`src/rtl/edsac_timing_pkg.sv`:
```
// EDSAC timing generator shared types: FSM state encoding and default geometry.
// No logic, no latency, no flow control.
package edsac_timing_pkg;
    localparam int DEF_DIGITS_PER_MINOR = 18;
    localparam int DEF_MINORS_PER_MAJOR = 16;

    typedef enum logic [1:0] {
        HALTED   = 2'd0,
        ARMED    = 2'd1,
        RUNNING  = 2'd2,
        STOPPING = 2'd3
    } timing_state_e;
endpackage

```
`src/rtl/edsac_timing_counter.sv`:
```
// Prescaler -> digit -> minor-cycle cascade; wrap/boundary flags describe the NEXT clk.
// Free-running, zero-latency decode of registered counts, no backpressure.
module edsac_timing_counter
    import edsac_timing_pkg::*;
#(
    parameter int DIGITS_PER_MINOR = DEF_DIGITS_PER_MINOR,
    parameter int MINORS_PER_MAJOR = DEF_MINORS_PER_MAJOR,
    parameter int CLKS_PER_DIGIT   = 1
) (
    input  logic                                clk,
    input  logic                                rst,
    output logic [$clog2(DIGITS_PER_MINOR)-1:0] d_pos,
    output logic [$clog2(MINORS_PER_MAJOR)-1:0] minor_idx,
    output logic                                digit_wrap,
    output logic                                major_wrap,
    output logic                                d17_next,
    output logic                                b_evt
);
    localparam int PW = (CLKS_PER_DIGIT > 1) ? $clog2(CLKS_PER_DIGIT) : 1;
    localparam int DW = $clog2(DIGITS_PER_MINOR);
    localparam int MW = $clog2(MINORS_PER_MAJOR);

    logic [PW-1:0] pre_q, pre_d;
    logic [DW-1:0] d_q, d_d;
    logic [MW-1:0] m_q, m_d;
    logic          pre_wrap;

    always_comb begin
        pre_wrap   = (pre_q == PW'(CLKS_PER_DIGIT - 1));
        digit_wrap = pre_wrap && (d_q == DW'(DIGITS_PER_MINOR - 1));
        major_wrap = digit_wrap && (m_q == MW'(MINORS_PER_MAJOR - 1));
        // Next clk is the first clk of the last digit position.
        d17_next   = pre_wrap && (d_q == DW'(DIGITS_PER_MINOR - 2));
        // End of an odd minor cycle: the next clk opens a long word.
        b_evt      = digit_wrap && m_q[0];

        pre_d = pre_wrap ? '0 : pre_q + PW'(1);
        d_d   = d_q;
        m_d   = m_q;
        if (pre_wrap) begin
            d_d = digit_wrap ? '0 : d_q + DW'(1);
        end
        if (digit_wrap) begin
            m_d = major_wrap ? '0 : m_q + MW'(1);
        end
    end

    always_ff @(posedge clk or posedge rst) begin
        if (rst) begin
            pre_q <= '0;
            d_q   <= '0;
            m_q   <= '0;
        end else begin
            pre_q <= pre_d;
            d_q   <= d_d;
            m_q   <= m_d;
        end
    end

    assign d_pos     = d_q;
    assign minor_idx = m_q;
endmodule

```
`src/rtl/edsac_timing_gen.sv`:
```
// EDSAC master timing: free-running digit/minor counters plus long-word-aligned strobe gating.
// Strobes are registered (1 clk wide); optional single-word step under `TIMING_STEP_EN.
module edsac_timing_gen
    import edsac_timing_pkg::*;
#(
    parameter int DIGITS_PER_MINOR = DEF_DIGITS_PER_MINOR,
    parameter int MINORS_PER_MAJOR = DEF_MINORS_PER_MAJOR,
    parameter int CLKS_PER_DIGIT   = 1
) (
    input  logic                                clk,
    input  logic                                rst,
    input  logic                                run,
    input  logic                                step,
    output logic [$clog2(DIGITS_PER_MINOR)-1:0] d_pos,
    output logic [$clog2(MINORS_PER_MAJOR)-1:0] minor_idx,
    output logic                                odd_minor,
    output logic                                major_start,
    output logic                                ev_d0,
    output logic                                odd_d0,
    output logic                                d17,
    output logic                                gated
);
    if (MINORS_PER_MAJOR % 2 != 0) begin : g_bad_minors
        $error("MINORS_PER_MAJOR must be even");
    end

    logic          digit_wrap, major_wrap, d17_next, b_evt;
    timing_state_e state_q, state_d;
    logic          step_req, step_arm;
    logic          major_start_q, ev_d0_q, odd_d0_q, d17_q;
    logic          major_start_d, ev_d0_d, odd_d0_d, d17_d, gated_d;

    edsac_timing_counter #(
        .DIGITS_PER_MINOR (DIGITS_PER_MINOR),
        .MINORS_PER_MAJOR (MINORS_PER_MAJOR),
        .CLKS_PER_DIGIT   (CLKS_PER_DIGIT)
    ) u_counter (
        .clk        (clk),
        .rst        (rst),
        .d_pos      (d_pos),
        .minor_idx  (minor_idx),
        .digit_wrap (digit_wrap),
        .major_wrap (major_wrap),
        .d17_next   (d17_next),
        .b_evt      (b_evt)
    );

`ifdef TIMING_STEP_EN
    logic step_q, step_d;

    always_ff @(posedge clk or posedge rst) begin
        if (rst) step_q <= 1'b0;
        else     step_q <= step_d;
    end

    always_comb begin
        step_d = step_q;
        if (state_q == HALTED && !run && step) step_d = 1'b1;
        else if (state_q != ARMED)             step_d = 1'b0;
        else if (b_evt)                        step_d = 1'b0;
    end

    assign step_req = step;
    assign step_arm = step_q;
`else
    logic step_unused;
    assign step_unused = step;
    assign step_req    = 1'b0;
    assign step_arm    = 1'b0;
`endif

    always_ff @(posedge clk or posedge rst) begin
        if (rst) begin
            state_q       <= HALTED;
            major_start_q <= 1'b0;
            ev_d0_q       <= 1'b0;
            odd_d0_q      <= 1'b0;
            d17_q         <= 1'b0;
        end else begin
            state_q       <= state_d;
            major_start_q <= major_start_d;
            ev_d0_q       <= ev_d0_d;
            odd_d0_q      <= odd_d0_d;
            d17_q         <= d17_d;
        end
    end

    always_comb begin
        state_d = state_q;
        case (state_q)
            HALTED:   if (run || step_req) state_d = ARMED;
            // A stepped arm ignores run and delivers one word via STOPPING.
            ARMED:    if (step_arm) begin
                          if (b_evt) state_d = STOPPING;
                      end else if (!run) begin
                          state_d = HALTED;
                      end else if (b_evt) begin
                          state_d = RUNNING;
                      end
            RUNNING:  if (!run) state_d = STOPPING;
            STOPPING: if (run) state_d = RUNNING;
                      else if (b_evt) state_d = HALTED;
            default:  state_d = HALTED;
        endcase
    end

    // Strobes are decoded one clk early and registered, so they align with the counters.
    always_comb begin
        gated_d       = (state_d == RUNNING) || (state_d == STOPPING);
        major_start_d = major_wrap;
        ev_d0_d       = gated_d && b_evt;
        odd_d0_d      = gated_d && digit_wrap && !minor_idx[0];
        d17_d         = gated_d && d17_next;
    end

    assign odd_minor   = minor_idx[0];
    assign major_start = major_start_q;
    assign ev_d0       = ev_d0_q;
    assign odd_d0      = odd_d0_q;
    assign d17         = d17_q;
    assign gated       = (state_q == RUNNING) || (state_q == STOPPING);
endmodule
```
`config.mk`:
```
export PLATFORM = ihp-sg13g2
export DESIGN_NAME = edsac_timing_gen
export DESIGN_NICKNAME = d
export VERILOG_FILES = /design/src/rtl/edsac_timing_pkg.sv /design/src/rtl/edsac_timing_counter.sv /design/src/rtl/edsac_timing_gen.sv
export SDC_FILE = /design/constraint.sdc
export NUM_CORES = 1
export LEC_CHECK = 0
export BUFFER_PORTS_ARGS = -buffer_cell sg13g2_buf_4
export CORE_MARGIN = 20
export CORE_UTILIZATION = 30
export CTS_CLUSTER_DIAMETER = 200
export CTS_CLUSTER_SIZE = 8
export DETAILED_ROUTE_END_ITERATION = 7
export MAX_ROUTING_LAYER = Metal4
export SETUP_SLACK_MARGIN = 0.05
export SLEW_MARGIN = 0
export SYNTH_ARGS = -nofsm -noshare
export SYNTH_HDL_FRONTEND = slang
export SYNTH_SLANG_ARGS = --single-unit
```
`constraint.sdc`:
```
create_clock -name clk -period 1.1 [get_ports clk]
set_input_delay 0.11 -clock clk [delete_from_list [all_inputs] [get_ports clk]]
set_output_delay 0.11 -clock clk [all_outputs]
set_load 0.005 [all_outputs]
```
`ihp-sg13g2_excerpts/config.mk`:
```
# Excerpt of ihp-sg13g2/config.mk
# The design's config.mk overrides what is set with ?=.
export DONT_USE_CELLS += \
sg13g2_lgcp_1 \
sg13g2_sighold \
sg13g2_slgcp_1 \
sg13g2_dfrbp_2
export CORE_MARGIN ?= 17.5
export PLACE_DENSITY ?= 0.65
export MIN_ROUTING_LAYER    ?= Metal2
export MAX_ROUTING_LAYER    ?= Metal5
```
`ihp-sg13g2_excerpts/tech.lef`:
```
# Excerpt of ihp-sg13g2/lef/sg13g2_tech.lef
LAYER Metal2
  TYPE ROUTING ;
  DIRECTION VERTICAL ;
  PITCH 0.48 ;
  WIDTH 0.20 ;
END Metal2
LAYER Metal3
  TYPE ROUTING ;
  DIRECTION HORIZONTAL ;
  PITCH 0.42 ;
  WIDTH 0.20 ;
END Metal3
LAYER Metal4
  TYPE ROUTING ;
  DIRECTION VERTICAL ;
  PITCH 0.48 ;
  WIDTH 0.20 ;
END Metal4
LAYER Metal5
  TYPE ROUTING ;
  DIRECTION HORIZONTAL ;
  PITCH 0.42 ;
  WIDTH 0.20 ;
END Metal5
# Excerpt of ihp-sg13g2/lef/sg13g2_stdcell.lef
SITE CoreSite
  CLASS CORE ;
  SIZE 0.48 BY 3.78 ;
END CoreSite
```
`ihp-sg13g2_excerpts/setRC.tcl`:
```
# Excerpt of ihp-sg13g2/setRC.tcl
# Resistance in kohm and capacitance in pF, per um of wire. Final timing uses extracted values instead.
set_layer_rc -layer Metal2 -resistance 2.53519E-03 -capacitance 1.69121E-04
set_layer_rc -layer Metal3 -resistance 1.54329E-03 -capacitance 1.82832E-04
set_layer_rc -layer Metal4 -resistance 6.31424E-04 -capacitance 1.66454E-04
set_layer_rc -layer Metal5 -resistance 6.84051E-04 -capacitance 8.57431E-05
set_wire_rc -signal -resistance 2.07259E-03 -capacitance 1.73072E-04
set_wire_rc -clock -resistance 2.48603E-03 -capacitance 1.44812E-04
```
`ihp-sg13g2_excerpts/cells.lib`:
```
/* An excerpt, not the whole library; the values are those that the flow read. Cells: for some kinds
   of gate, the type with the most total area after synthesis of run 1. Some cells of the worst
   setup path after layout of run 1 are included. Delay tables are given for some arcs of that path,
   cut to the rows and columns near its slews and loads. Where several tables fit an arc's edges,
   the slowest sets its delay; tables that set no delay on this path are left out. The other tables
   are samples, cut to their first index points. Everything else is left out. */
/* ihp-sg13g2/lib/sg13g2_stdcell_typ_1p20V_25C.lib */
library (sg13g2_stdcell_typ_1p20V_25C) {
  delay_model : table_lookup;
  capacitive_load_unit (1,pf);
  leakage_power_unit : "1pW";
  time_unit : "1ns";
  voltage_unit : "1V";
  nom_temperature : 25;
  nom_voltage : 1.2;
  operating_conditions (sg13g2_stdcell_typ_1p20V_25C) {
    process : 1;
    temperature : 25;
    voltage : 1.2;
  }
  lu_table_template (TIMING_DELAY_7x7ds1) {
    variable_1 : input_net_transition;
    variable_2 : total_output_net_capacitance;
  }
  power_lut_template (passive_POWER_7x1ds1) {
    variable_1 : input_transition_time;
  }
  cell (sg13g2_dfrbpq_1) {
    area : 48.9888;
    cell_leakage_power : 510.516;
    pin (Q) {
      direction : "output";
      function : "IQ";
      max_capacitance : 0.3;
      timing () {
        related_pin : "CLK";
        timing_sense : non_unate;
        timing_type : rising_edge;
        cell_fall (TIMING_DELAY_7x7ds1) {
          index_1 ("0.0186, 0.0966");
          index_2 ("0.001, 0.0234, 0.039");
          values ( \
            "0.154285, 0.209118, 0.243731", \
            "0.191894, 0.246853, 0.281603" \
          );
        }
      }
    }
    pin (CLK) {
      direction : "input";
      capacitance : 0.00276968;
      internal_power () {
        rise_power (passive_POWER_7x1ds1) {
          index_1 ("0.0186, 0.0966");
          values ( \
            "0.0110468, 0.0106605" \
          );
        }
      }
    }
    pin (D) {
      direction : "input";
      capacitance : 0.00141962;
    }
    pin (RESET_B) {
      direction : "input";
      capacitance : 0.00508666;
    }
    ff (IQ,IQN) {
      clear : "RESET_B'";
      clocked_on : "CLK";
      next_state : "D";
    }
  }
  cell (sg13g2_inv_1) {
    area : 5.4432;
    cell_leakage_power : 63.0032;
    pin (Y) {
      direction : "output";
      function : "!(A)";
      max_capacitance : 0.3;
    }
    pin (A) {
      direction : "input";
      capacitance : 0.00286745;
    }
  }
  cell (sg13g2_mux2_1) {
    area : 18.144;
    cell_leakage_power : 246.339;
    pin (X) {
      direction : "output";
      function : "(!S*A0)+(S*A1)";
      max_capacitance : 0.3;
      timing () {
        related_pin : "S";
        timing_sense : negative_unate;
        timing_type : combinational;
        when : "(A0 * !A1)";
        cell_fall (TIMING_DELAY_7x7ds1) {
          index_1 ("0.0966, 0.174");
          index_2 ("0.001, 0.0234");
          values ( \
            "0.171992, 0.237997", \
            "0.193266, 0.259153" \
          );
        }
      }
    }
    pin (A0) {
      direction : "input";
      capacitance : 0.00278055;
    }
    pin (A1) {
      direction : "input";
      capacitance : 0.00288461;
    }
    pin (S) {
      direction : "input";
      capacitance : 0.00505031;
    }
  }
  cell (sg13g2_nand2b_2) {
    area : 14.5152;
    pin (Y) {
      direction : "output";
      function : "!(!A_N*B)";
      max_capacitance : 0.6;
      timing () {
        related_pin : "A_N";
        timing_sense : positive_unate;
        timing_type : combinational;
        cell_fall (TIMING_DELAY_7x7ds1) {
          index_1 ("0.0186, 0.0966");
          index_2 ("0.001, 0.0468");
          values ( \
            "0.0842136, 0.188233", \
            "0.122387, 0.226631" \
          );
        }
      }
    }
    pin (A_N) {
      direction : "input";
      capacitance : 0.00219968;
    }
    pin (B) {
      direction : "input";
      capacitance : 0.00561566;
    }
  }
  cell (sg13g2_nor4_2) {
    area : 21.7728;
    pin (Y) {
      direction : "output";
      function : "!(A+B+C+D)";
      max_capacitance : 0.6;
      timing () {
        related_pin : "B";
        timing_sense : negative_unate;
        timing_type : combinational;
        cell_rise (TIMING_DELAY_7x7ds1) {
          index_1 ("0.0186, 0.0966, 0.174, 0.3294");
          index_2 ("0.001, 0.0468");
          values ( \
            "0.106402, 0.381209", \
            "0.131772, 0.407908", \
            "0.148284, 0.429142", \
            "0.171035, 0.469407" \
          );
        }
      }
    }
    pin (A) {
      direction : "input";
      capacitance : 0.00575888;
    }
    pin (B) {
      direction : "input";
      capacitance : 0.00571716;
    }
    pin (C) {
      direction : "input";
      capacitance : 0.00567206;
    }
    pin (D) {
      direction : "input";
      capacitance : 0.00553397;
    }
  }
  cell (sg13g2_xnor2_1) {
    area : 14.5152;
    cell_leakage_power : 194.767;
    pin (Y) {
      direction : "output";
      function : "!(A^B)";
      max_capacitance : 0.3;
    }
    pin (A) {
      direction : "input";
      capacitance : 0.00562179;
    }
    pin (B) {
      direction : "input";
      capacitance : 0.00508831;
    }
  }
}
```
After elaboration in Yosys (flattened, before gate mapping) --
Index checks and enable logic that the tools add are counted. Widths: inputs -> output; s select.
Word-level totals: register bits 16, output and inout bits 15
Cells by class: add/sub/neg operators 3, equal/unequal tests 8, muxes and demuxes 10, bitwise gates (word level) 1, reductions and logical operators 12
Operators by type and width (count):
- $mux 2 | 6
- $eq 5x5->1 const B | 2
- $eq 2x2->1 const B | 4
- $logic_and 1x1->1 | 8
- $pmux 2 s4 | 1
- $add 5x1->5 const B | 1
- $mux 5 | 1
- $add 4x1->4 const B | 1
- $eq 4x4->1 const B | 1
- $mux 4 | 1
- $eq 2x1->1 const B | 1
- $logic_not 2->1 | 1
- $logic_or 1x1->1 | 2
- $add 1x1->1 const B | 1
- $logic_not 1->1 | 1
- $mux 1 | 1
- $not 1->1 | 1

Depth between registers and ports, before layout --
Gate-level depths: netlist of run 1.
depth in word-level cells 10, mapped depth 4, mapped depth without buffers 3

Cells and area by module --
A second synthesis of run 1 with hierarchy kept.
Unflattened totals: cell total of the unflattened synthesis 57, area, all modules 1208.4 sq um
Modules (own cells, without submodules):
- edsac_timing_counter | instances 1, cells an instance 40, area each 792.9 sq um
- edsac_timing_gen | instances 1, cells an instance 17, area each 415.5 sq um

Worst setup path after synthesis of run 1 --
Ideal clock, no wire load.
path type register to register, from reg u_counter.d_q[2], in the netlist u_counter.d_pos[2], to reg state_q[1], arrival time 717 ps, data required time 978 ps, path slack 261 ps, cell stages (with the launch flop) 5, path buffers 1, cells stage by stage dfrbpq_1 > or2_1 > buf_4 > nor4_2 > mux2_1
On the way: longest elaborated chain between the ends 6, elaborated cells between the ends (all ways) 8, those cells by class eq/ne (1); mux (5); reduce/logical (2)
RTL lines:
- from (decl) | line edsac_timing_counter.sv:24 | logic [DW-1:0] d_q, d_d;
- from (signal assigned) | line edsac_timing_counter.sv:51 | d_q <= '0;
- from (signal assigned) | line edsac_timing_counter.sv:55 | d_q <= d_d;
- $eq 5x5->1 * | line edsac_timing_counter.sv:30 | digit_wrap = pre_wrap && (d_q == DW'(DIGITS_PER_MINOR - 1));
- $logic_and 1x1->1 * | line edsac_timing_counter.sv:30
- $logic_and 1x1->1 * | line edsac_timing_counter.sv:35 | b_evt = digit_wrap && m_q[0];
- $mux 2, on equally long branches | line edsac_timing_gen.sv:102, edsac_timing_gen.sv:97
- $mux 2, on equally long branches | line edsac_timing_gen.sv:101, edsac_timing_gen.sv:95
- $pmux 2 s4 * | line edsac_timing_gen.sv:90 | case (state_q)
- net state_d[1] | line edsac_timing_gen.sv:28 | timing_state_e state_q, state_d;
- to (signal assigned) | line edsac_timing_gen.sv:80 | state_q <= state_d;
- to (decl) | line edsac_timing_gen.sv:28
The timed path passes the listed nets; every way through them passes the cells marked *. A chain may end at the register's enable or synchronous reset.

Worst setup path in the final report of run 1 --
from reg u_counter.d_q[3], in the netlist u_counter.d_pos[3], to reg state_q[1]
Same word-level chain as after synthesis.

The excerpt's cells in the synthesized netlist of run 1 --
Cells by type:
- dfrbpq_1 | count 15, area of all instances 734.8 sq um
- xnor2_1 | count 5, area of all instances 72.6 sq um
- inv_1 | count 8, area of all instances 43.5 sq um
- mux2_1 | count 2, area of all instances 36.3 sq um
- nor4_2 | count 1, area of all instances 21.8 sq um
- nand2b_2 | count 1, area of all instances 14.5 sq um
- other types (17) | count 26, area of all instances 266.7 sq um
- total | count 58, area of all instances 1190.2 sq um

Slew, load and delay along the final worst setup path of run 1 --
With extracted wires. A load is pins plus wire; the timer also models wire resistance, so a delay can differ from the table's value at that load.
Launch: path type register to register, launch clock arrival 0.1750 ns
Arc by arc:
- dfrbpq_1 | timing arc CLK -> Q, transitions rise -> fall, input wire delay 0.0000 ns, input transition 0.0463 ns, load 0.0232 pF, arc delay 0.2217 ns
- nand2b_2 | timing arc A_N -> Y, transitions fall -> fall, input wire delay 0.0002 ns, input transition 0.0773 ns, load 0.0359 pF, arc delay 0.1920 ns
- nor4_2 | timing arc B -> Y, transitions fall -> rise, input wire delay 0.0006 ns, input transition 0.1278 ns, load 0.0127 pF, arc delay 0.2093 ns
- mux2_1 | timing arc S -> X, transitions rise -> fall, input wire delay 0.0002 ns, input transition 0.1685 ns, load 0.0021 pF, arc delay 0.1950 ns
At the end point: arrival time 0.9940 ns, data required time 1.1653 ns, path slack 0.1713 ns

==> results of run 1 <==
-- registers in the layout (all words and copies together), names as in the netlist --
signal and flops:
major_start 1, odd_d0 1, state_q 2, d17 1
ev_d0 1, u_counter.minor_idx 4, u_counter.d_pos 5
-- worst max-delay path, delay by kind of cell (launching register included) --
kind | cells | cell delay, ns
multiplexers | 1 | 0.20
AND/OR/NAND/NOR | 2 | 0.40
flip-flops | 1 | 0.22
-- cells in the final DEF, fill, tap and decap left out --
master	n
and2_1	2
nor2b_1	1
nand4_1	1
nor4_2	1
or3_2	1
dfrbpq_1	15
xor2_1	2
a21oi_1	1
nor3_2	1
o21ai_1	4
xnor2_1	5
nand2_1	3
nand3_1	1
and4_1	1
inv_1	9
nor4_1	2
buf_1	1
nand2b_2	1
nor2_1	1
buf_2	6
or2_1	1
nor3_1	2
buf_4	17
mux2_1	2
-- logic make-up after synthesis --
logic type	after synthesis	share of synthesized area
AND/OR/NAND/NOR	19	0.1738
XOR/XNOR	7	0.08537
multiplexers	2	0.03049
AO/OA/AOI/OAI	5	0.03811
buffers and inverters	10	0.05488
flip-flops	15	0.6174
-- layer usage --
layer | GRT usage | share of wire
Metal4 | 0 | 0.0047
Metal3 | 0.04665 | 0.44
Metal5 | - | 0
Metal2 | 0.06909 | 0.56
-- through the flow --
step | setup slack (ns) | total power, W | utilization | area [sq um]
finish | 0.1713 | 0.0009526 | 0.4190 | 1482
global route | 0.1032 | 0.0009841 | 0.4190 | 1482
CTS | 0.1656 | 0.0009575 | 0.4190 | 1482
detailed placement | 0.1772 | 0.0007547 | 0.4046 | 1432
global placement | 0.1967 | 0.0007538 | 0.4046 | 1432
floorplan | 0.2615 | 0.0007433 | - | 1190
-- worst min path at each step --
stage                            from  depth (start not counted)  slack [ns]                endpoint
2_1_floorplan                     run                          2        0.23              state_q[0]
3_3_place_gp   u_counter.minor_idx[3]                          1        0.28  u_counter.minor_idx[3]
3_5_place_dp   u_counter.minor_idx[3]                          1        0.29  u_counter.minor_idx[3]
4_1_cts                           run                          3        0.12              state_q[0]
5_1_grt                           run                          3        0.12              state_q[0]
6_report                          run                          3        0.13              state_q[0]
-- power by group through the flow --
| stage | Clock, W | Sequential [W] | Combinational (W) |
|---|---|---|---|
| after floorplan | 0 | 0.000732 | 0.0000114 |
| after global placement | 0 | 0.000732 | 0.0000216 |
| after detailed placement | 0 | 0.000732 | 0.0000223 |
| after CTS | 0.000212 | 0.000723 | 0.0000224 |
| after global routing | 0.000237 | 0.000723 | 0.0000247 |
| final | 0.000207 | 0.000723 | 0.0000220 |
-- area by class of cell --
cell class,instances,area (sq um)
sequential,15,734.8
multi-input combinational,33,390.1
fill,219,2056
inverter,8,43.55
clock buffer,5,45.36
clock inverter,1,5.443
timing repair buffer,19,263.1
==> flow_summary.yaml, run 1 <==
route:
  firstDrtPassIters: 4
  routed_wl_um: 1926
  vias_per_cell: 5.506
  route.metal3.wl_um: 845
  drt-initial-drc-count: 20
  antenna_left: 0
  vias: 446
  wl_metal4_um: 9
  wire_per_inst_um: 23.78
  route.detailed.drc: 0
  wl_metal2_um: 1070
floorplanning:
  fp.dieW_um: 103.0
  die_area_sq_mm: 0.01061
  tap_cells: 0
  rows: 15
  core-area_sq_mm: 0.003538
  die_h_um: 103.0
  start_util: 0.3364
  design.portCount: 19
cts:
  clkLatencyLatePin_ns: 0.18
  clockBufferDepth: 2
  cts_tree: "built"
  clock_sinks: 15
  clkTransAtPathRegs_ns: 0.05
  cts_setup_buffers: 0
  cts_resized: 0
  h-tree-depth: 2
  cts_root_buf: "buf_2"
  cts_buffers: 5
  holdBufCountCts: 0
synth:
  yosys_warnings: 1
  ys_seq_elements: 15
  synth_top_area_cell: "dfrbpq_1"
  ys_types: 23
  synth_top_area_share: 0.6174
  syn-num-nets: 62
  yosysSeqAreaShare: 0.6174
  synth_common_cells: "dfrbpq_1 (15), inv_1 (8), xnor2_1 (5), o21ai_1 (4), nand2_1 (3)"
  synth-main-ff-cell: "dfrbpq_1"
  synth.area.top_cells: "dfrbpq_1 (62%), xnor2_1 (6.1%), inv_1 (3.7%)"
  syn_area_per_cell_sq_um: 20.52
  syn_area_sq_mm: 0.001190
  synthMostInstantiatedCell: "dfrbpq_1"
  synthCells: 58
finish:
  fin_cells: 81
  syn_to_final_growth_pct: 24.54
  drive_above_1_share: 0.3333
  diodes: 0
  nets: 86
worst_setup_path:
  reg2reg_to: "state_q[1]"
  crit_start: "u_counter.d_pos[3]"
  end_kind: "flip-flop"
  path_cells: "nand2b_2 -> nor4_2 -> mux2_1"
  slowest_stage: "dfrbpq_1"
  crit_required_ns: 1.17
  rrSetupSlack_ns: 0.17
  start_kind: "flip-flop"
  r2r_start: "u_counter.d_pos[3]"
  critPathArrivalTime_ns: 0.99
  critical_path_peak_fanout: 7
  cp_slowest_stage_delay_ns: 0.22
  endpoint: "state_q[1]"
  ff2ff_path_depth: 3
  worstSetupPathType: "reg2reg"
sta:
  post-route-min-period_ns: 0.9287
  clock.fmax_ghz: 1.077
  rsz0062_at_grt: "no"
  timing.hold.ws_ns: 0.1293
  slew_headroom: 0.9131
  drv_slew: 0
  drv_fanout: 0
  period_share: 0.8443
  setup_viol: 0
  fin_setup_tns_ns: 0
  worst_pin_slew_ns: 0.2180
  final-hold-violation-count: 0
  fin_skew_ns: 0.005006
min_path:
  hold_class: "in2reg"
global_route:
  antenna_found_initial: 0
  overflow: 0
  grt_max_degree: 9
  grt_pass1_wl_um: 3081
  grtUsageTotal: 0.03939
  first_global_vias: 498
power:
  p_sw_frac: 0.1365
  internal_power_w: 0.0008224
  power_switching_w: 0.0001300
  seqPwrFrac: 0.759
  pwr-share-comb: 0.023
  p_per_area_mw_per_mm2: 642.6
  ir_worst_vdd_uv: 2351
  cellLeakagePower_nw: 137.3
  clkPwrFrac: 0.218
flow_run:
  cap_violations: 0
place:
  place_hpwl_um: 1486
  place_congestion: 0.5922
  port_buffers: 17
  dpl.cell_count: 75
outcome:
  status: "complete, no violations"
Note: power is estimated with default switching activity, not from simulation.
==> inputs of run 2 (changes only) <==
==> constraint.sdc (replaced) <==
create_clock -name clk -period 0.9 [get_ports clk]
set_input_delay 0.09 -clock clk [delete_from_list [all_inputs] [get_ports clk]]
set_output_delay 0.09 -clock clk [all_outputs]
set_load 0.005 [all_outputs]
==> flow_summary.yaml, run 2 (synthesis results as in run 1) <==
min_path:
  hold_class: "in2reg"
  min_to: "state_q[0]"
  holdPathStages: 3
  hold_start: "run"
floorplanning:
  start_util: 0.3364
  fp.dieW_um: 103.0
  design.portCount: 19
  tap_cells: 0
  core-area_sq_mm: 0.003538
  die_h_um: 103.0
  rows: 15
  die_area_sq_mm: 0.01061
power:
  pwr-share-comb: 0.023
  cellLeakagePower_nw: 129.4
  internal_power_w: 0.001008
  ir_worst_vdd_uv: 2657
  p_per_area_mw_per_mm2: 726.0
  p_sw_frac: 0.1335
  seqPwrFrac: 0.762
  power_switching_w: 0.0001553
  clkPwrFrac: 0.214
cts:
  clkLatencyLatePin_ns: 0.18
  cts_tree: "built"
  cts_root_buf: "buf_2"
  clkTransAtPathRegs_ns: 0.05
  clockBufferDepth: 2
  clock_sinks: 15
  h-tree-depth: 2
  cts_buffers: 5
flow_run:
  cap_violations: 0
sta:
  period_share: 0.9164
  clock.fmax_ghz: 1.212
  worst_pin_slew_ns: 0.2014
  fin_skew_ns: 0.007366
  final-hold-violation-count: 0
  fin_ws_ns: 0.07521
  post-route-min-period_ns: 0.8248
  drv_fanout: 0
  rsz0062_at_grt: "yes"
  slew_headroom: 0.9197
  fin_setup_tns_ns: 0
  setup_viol: 0
  drv_slew: 0
  timing.hold.ws_ns: 0.1129
outcome:
  status: "complete, no violations"
finish:
  syn_to_final_growth_pct: 34.60
  drive_above_1_share: 0.3478
  nets: 97
  diodes: 0
  mostFrequentLayoutCells: "buf_4 (17), dfrbpq_1 (14), buf_1 (12)"
  fin_util: 0.4528
  largest_reg_flops: 5
  final_common_cell: "buf_4"
route:
  vias: 496
  vias_per_cell: 5.391
  route.metal3.wl_um: 894
  routed_wl_um: 2029
  route.detailed.drc: 0
  firstDrtPassIters: 4
  antenna_left: 0
  routed.top_layer: "Metal4"
  wire_per_inst_um: 22.05
  wl_metal2_um: 1130
  wl_metal4_um: 3
  drt-initial-drc-count: 17
worst_setup_path:
  crit_required_ns: 0.96
  reg2reg_to: "state_q[1]"
  critical_path_peak_fanout: 6
  critPathArrivalTime_ns: 0.89
  start_kind: "flip-flop"
  slowest_stage: "mux2_1"
  worstSetupPathType: "reg2reg"
  ff2ff_path_depth: 3
  crit_family: "simple AND/OR/NAND/NOR gates"
  end_kind: "flip-flop"
  rrSetupSlack_ns: 0.08
  cp_slowest_stage_delay_ns: 0.19
  path_cells: "or2_2 -> nor4_2 -> mux2_1"
  critPathBufInv: 0
  crit_start: "u_counter.d_pos[1]"
  r2r_start: "u_counter.d_pos[1]"
place:
  dp_slack_ns: 0.05492
  place_hpwl_um: 1593
  port_buffers: 17
  place_congestion: 0.5914
global_route:
  first_global_vias: 541
  grt_pass1_wl_um: 3276
  grt_max_degree: 8
  overflow: 0
  grtUsageTotal: 0.04021
  antenna_found_initial: 0
-- run 2: metrics by stage --
step,power [W],instance area (sq um),std cells
final,0.001163,1602,92
after global placement,0.0009216,1482,82
after global routing,0.001199,1602,92
after floorplan,0.0009085,1190,58
after detailed placement,0.0009229,1482,82
after CTS,0.001169,1555,91
-- run 2: tightest hold or removal path: cells and delay by family --
kind	cells	cell delay, ns
XOR/XNOR	1	0.07
buffers and inverters	1	0.06
AND/OR/NAND/NOR	1	0.03
-- run 2: worst max path at each step --
stage / end / slack (ns) / cells after the start
CTS: state_q[1] / 0.05 / 3
finish: state_q[1] / 0.08 / 3
global route: u_counter.d_pos[4] / 0.03 / 4
global placement: state_q[1] / 0.06 / 3
floorplan: state_q[1] / 0.06 / 4
detailed placement: state_q[1] / 0.05 / 3
-- run 2: final cells by class --
type	count	area [sq um]
sequential	15	736.6
timing repair buffer	30	357.4
fill	216	1936
clock buffer	5	45.36
inverter	8	43.55
clock inverter	1	5.443
multi-input combinational	33	413.7
-- run 2: timing repair --
item                                    in CTS  in global routing
endpoints found under the setup margin       1                  7
cloned                                       0                  0
setup buffers                                3                  1
gates resized for setup                      0                  6
pin swaps                                    1                  3
hold buffers                                 0                  0
-- run 2: power by group through the flow --
stage / combinational [W] / sequential [W] / clock, W
final: 0.0000272 / 0.000887 / 0.000249
after global routing: 0.0000321 / 0.000885 / 0.000282
after CTS: 0.0000278 / 0.000884 / 0.000257
after detailed placement: 0.0000277 / 0.000895 / 0
after global placement: 0.0000267 / 0.000895 / 0
after floorplan: 0.0000140 / 0.000895 / 0
-- run 2: per-layer routing --
metal	vias up	GRT usage
Metal2	223	0.07273
Metal4	0	0
Metal1	271	-
Metal3	2	0.04597
Metal5	-	-
==> inputs of run 3 (changes only) <==
--- a/config.mk
+++ b/config.mk
@@ -6,7 +6,7 @@
 export NUM_CORES = 1
 export LEC_CHECK = 0
 export BUFFER_PORTS_ARGS = -buffer_cell sg13g2_buf_4
-export CORE_MARGIN = 20
+export CORE_MARGIN = 25
 export CORE_UTILIZATION = 30
 export CTS_CLUSTER_DIAMETER = 200
 export CTS_CLUSTER_SIZE = 8
@@ -16,4 +16,5 @@
 export SLEW_MARGIN = 0
 export SYNTH_ARGS = -nofsm -noshare
 export SYNTH_HDL_FRONTEND = slang
+export SYNTH_HIERARCHICAL = 1
 export SYNTH_SLANG_ARGS = --single-unit
==> flow_summary.yaml, run 3 <==
synth:
  synth_common_cells: "dfrbpq_1 (15), inv_1 (5), xor2_1 (5), and2_1 (4), nand4_1 (3)"
  yosys_warnings: 4
  synth-main-ff-cell: "dfrbpq_1"
  synth_top_area_cell: "dfrbpq_1"
  synthCells: 57
  ys_types: 25
  synthMostInstantiatedCell: "dfrbpq_1"
  yosysSeqAreaShare: 0.6081
  syn_area_per_cell_sq_um: 21.20
  syn-num-nets: 61
  synth.area.top_cells: "dfrbpq_1 (61%), xor2_1 (6.0%), and2_1 (3.0%)"
  ys_seq_elements: 15
  syn_area_sq_mm: 0.001208
  synth_top_area_share: 0.6081
power:
  cellLeakagePower_nw: 145.3
  ir_worst_vdd_uv: 21290
  power_w: 0.001219
  p_per_area_mw_per_mm2: 744.9
sta:
  fin_skew_ns: 0.009892
  drv_fanout: 0
  drv_slew: 0
  clock.fmax_ghz: 1.196
  setup_viol: 0
  timing.hold.ws_ns: 0.1317
  worst_pin_slew_ns: 0.1489
  post-route-min-period_ns: 0.8359
  fin_ws_ns: 0.06414
  period_share: 0.9287
  rsz0062_at_grt: "yes"
  final-hold-violation-count: 0
  slew_headroom: 0.9406
floorplanning:
  fp.dieW_um: 113.5
  rows: 16
  tap_cells: 0
  start_util: 0.3177
  design.portCount: 19
  die_h_um: 113.5
  core-area_sq_mm: 0.003803
  die_area_sq_mm: 0.01287
cts:
  cts_root_buf: "buf_2"
  clkLatencyLatePin_ns: 0.19
  holdBufCountCts: 0
  cts_tree: "built"
  h-tree-depth: 2
  clockBufferDepth: 2
  clock_sinks: 15
  cts_buffers: 5
  clkTransAtPathRegs_ns: 0.05
  cts_setup_buffers: 0
finish:
  largest_reg_flops: 5
  diodes: 0
  drive_above_1_share: 0.4457
  final_common_cell: "buf_4"
  nets: 95
  mostFrequentLayoutCells: "buf_4 (18), dfrbpq_1 (12), buf_2 (10)"
  syn_to_final_growth_pct: 35.44
worst_setup_path:
  crit_required_ns: 0.97
  slowest_stage: "dfrbpq_2"
  start_kind: "flip-flop"
  rrSetupSlack_ns: 0.06
  worstSetupPathType: "reg2reg"
  critical_path_peak_fanout: 3
  r2r_start: "u_counter/d_pos[1]"
  critPathArrivalTime_ns: 0.90
  reg2reg_to: "odd_d0"
  cp_slowest_stage_delay_ns: 0.19
  ff2ff_path_depth: 5
  path_cells: "nand2b_2 -> nor3_2 -> nand2_2 -> mux2_2 -> and2_1"
  end_kind: "flip-flop"
place:
  dp_slack_ns: 0.05148
  port_buffers: 17
  place_congestion: 0.6372
  place_hpwl_um: 1690
min_path:
  min_to: "state_q[0]"
  holdPathStages: 3
  hold_start: "run"
  hold_class: "in2reg"
route:
  routed_wl_um: 2142
  wire_per_inst_um: 23.28
  vias_per_cell: 5.130
  vias: 472
  antenna_left: 0
  drt-initial-drc-count: 15
  firstDrtPassIters: 4
  route.detailed.drc: 0
global_route:
  antenna_found_initial: 0
  grt_max_degree: 9
  overflow: 0
  grtUsageTotal: 0.03697
  grt_pass1_wl_um: 3427
  first_global_vias: 525
outcome:
  status: "complete, no violations"
flow_run:
  cap_violations: 0
-- run 3: cell count changes after synthesis, sizes merged, moves of 3 or more --
cell	before	now
inv	8	5
o21ai	4	1
xnor2	5	2
xor2	2	5
-- run 3: worst max-delay path, delay by kind of cell, from the launching register on --
family        cells  cell delay, ns
flops             1            0.19
mux               1            0.15
simple gates      4            0.38
-- run 3: cells by family (layout without fill, tap and decap cells) --
| logic type | count (synthesis) | after routing | synth area share |
|---|---|---|---|
| AOI/OAI and AO/OA | 3 | 3 | 0.02399 |
| and+or+nand+nor | 21 | 21 | 0.1892 |
| xor gates and xnor gates | 7 | 7 | 0.08409 |
| DFF | 15 | 15 | 0.6081 |
| muxes | 3 | 3 | 0.04655 |
| buffers and inverters | 8 | 43 | 0.04805 |
-- run 3: layer usage --
metal   share of wire  GRT usage  up-vias  wire length [um]
Metal3           0.48    0.04325        2              1032
Metal5              0          -        -                 0
Metal2           0.51    0.06572      202              1102
Metal1              -          -      268                 -
Metal4         0.0033          0        0                 7
-- run 3: repair_timing --
item / in CTS / in global routing
pin swaps: 1 / 1
gates resized for setup: 3 / 7
endpoints found under the hold margin: 0 / 0
endpoints found under the setup margin: 5 / 7
-- run 3: power breakdown --
part,internal [W],switching (W),total (W)
Sequential,0.000886,0.00000681,0.000893
Clock,0.000138,0.000151,0.000289
Combinational,0.0000217,0.0000154,0.0000371
Total,0.00105,0.000173,0.00122
-- run 3: cell type report --
cell class | instances | area (sq um)
clock buffers | 7 | 59.88
multi-input cells | 34 | 430.0
fillers | 236 | 2166
inverters | 5 | 27.22
repair buffers | 30 | 373.8
flip-flops and latches | 15 | 740.3
clock inverters | 1 | 5.443
-- run 3: worst max-delay path by stage --
stage | start | end | slack, ns | cells past startpoint
floorplan | u_counter/d_pos[3] | d17 | -0.01 | 6
global placement | u_counter/d_pos[3] | odd_d0 | 0.06 | 5
detailed placement | u_counter/d_pos[3] | major_start | 0.05 | 4
CTS | u_counter/d_pos[3] | odd_d0 | 0.04 | 5
global route | u_counter/d_pos[3] | odd_d0 | -0.01 | 5
finish | u_counter/d_pos[1] | odd_d0 | 0.06 | 5
-- run 3: per-stage QoR --
step | utilization | cell area [sq um] | instances | setup TNS [ns]
global route | 0.4303 | 1637 | 92 | -0.02114
finish | 0.4303 | 1637 | 92 | 0
floorplan | - | 1217 | 57 | -0.01455
global placement | 0.4022 | 1530 | 84 | 0
detailed placement | 0.4022 | 1530 | 84 | 0
CTS | 0.4208 | 1600 | 92 | 0
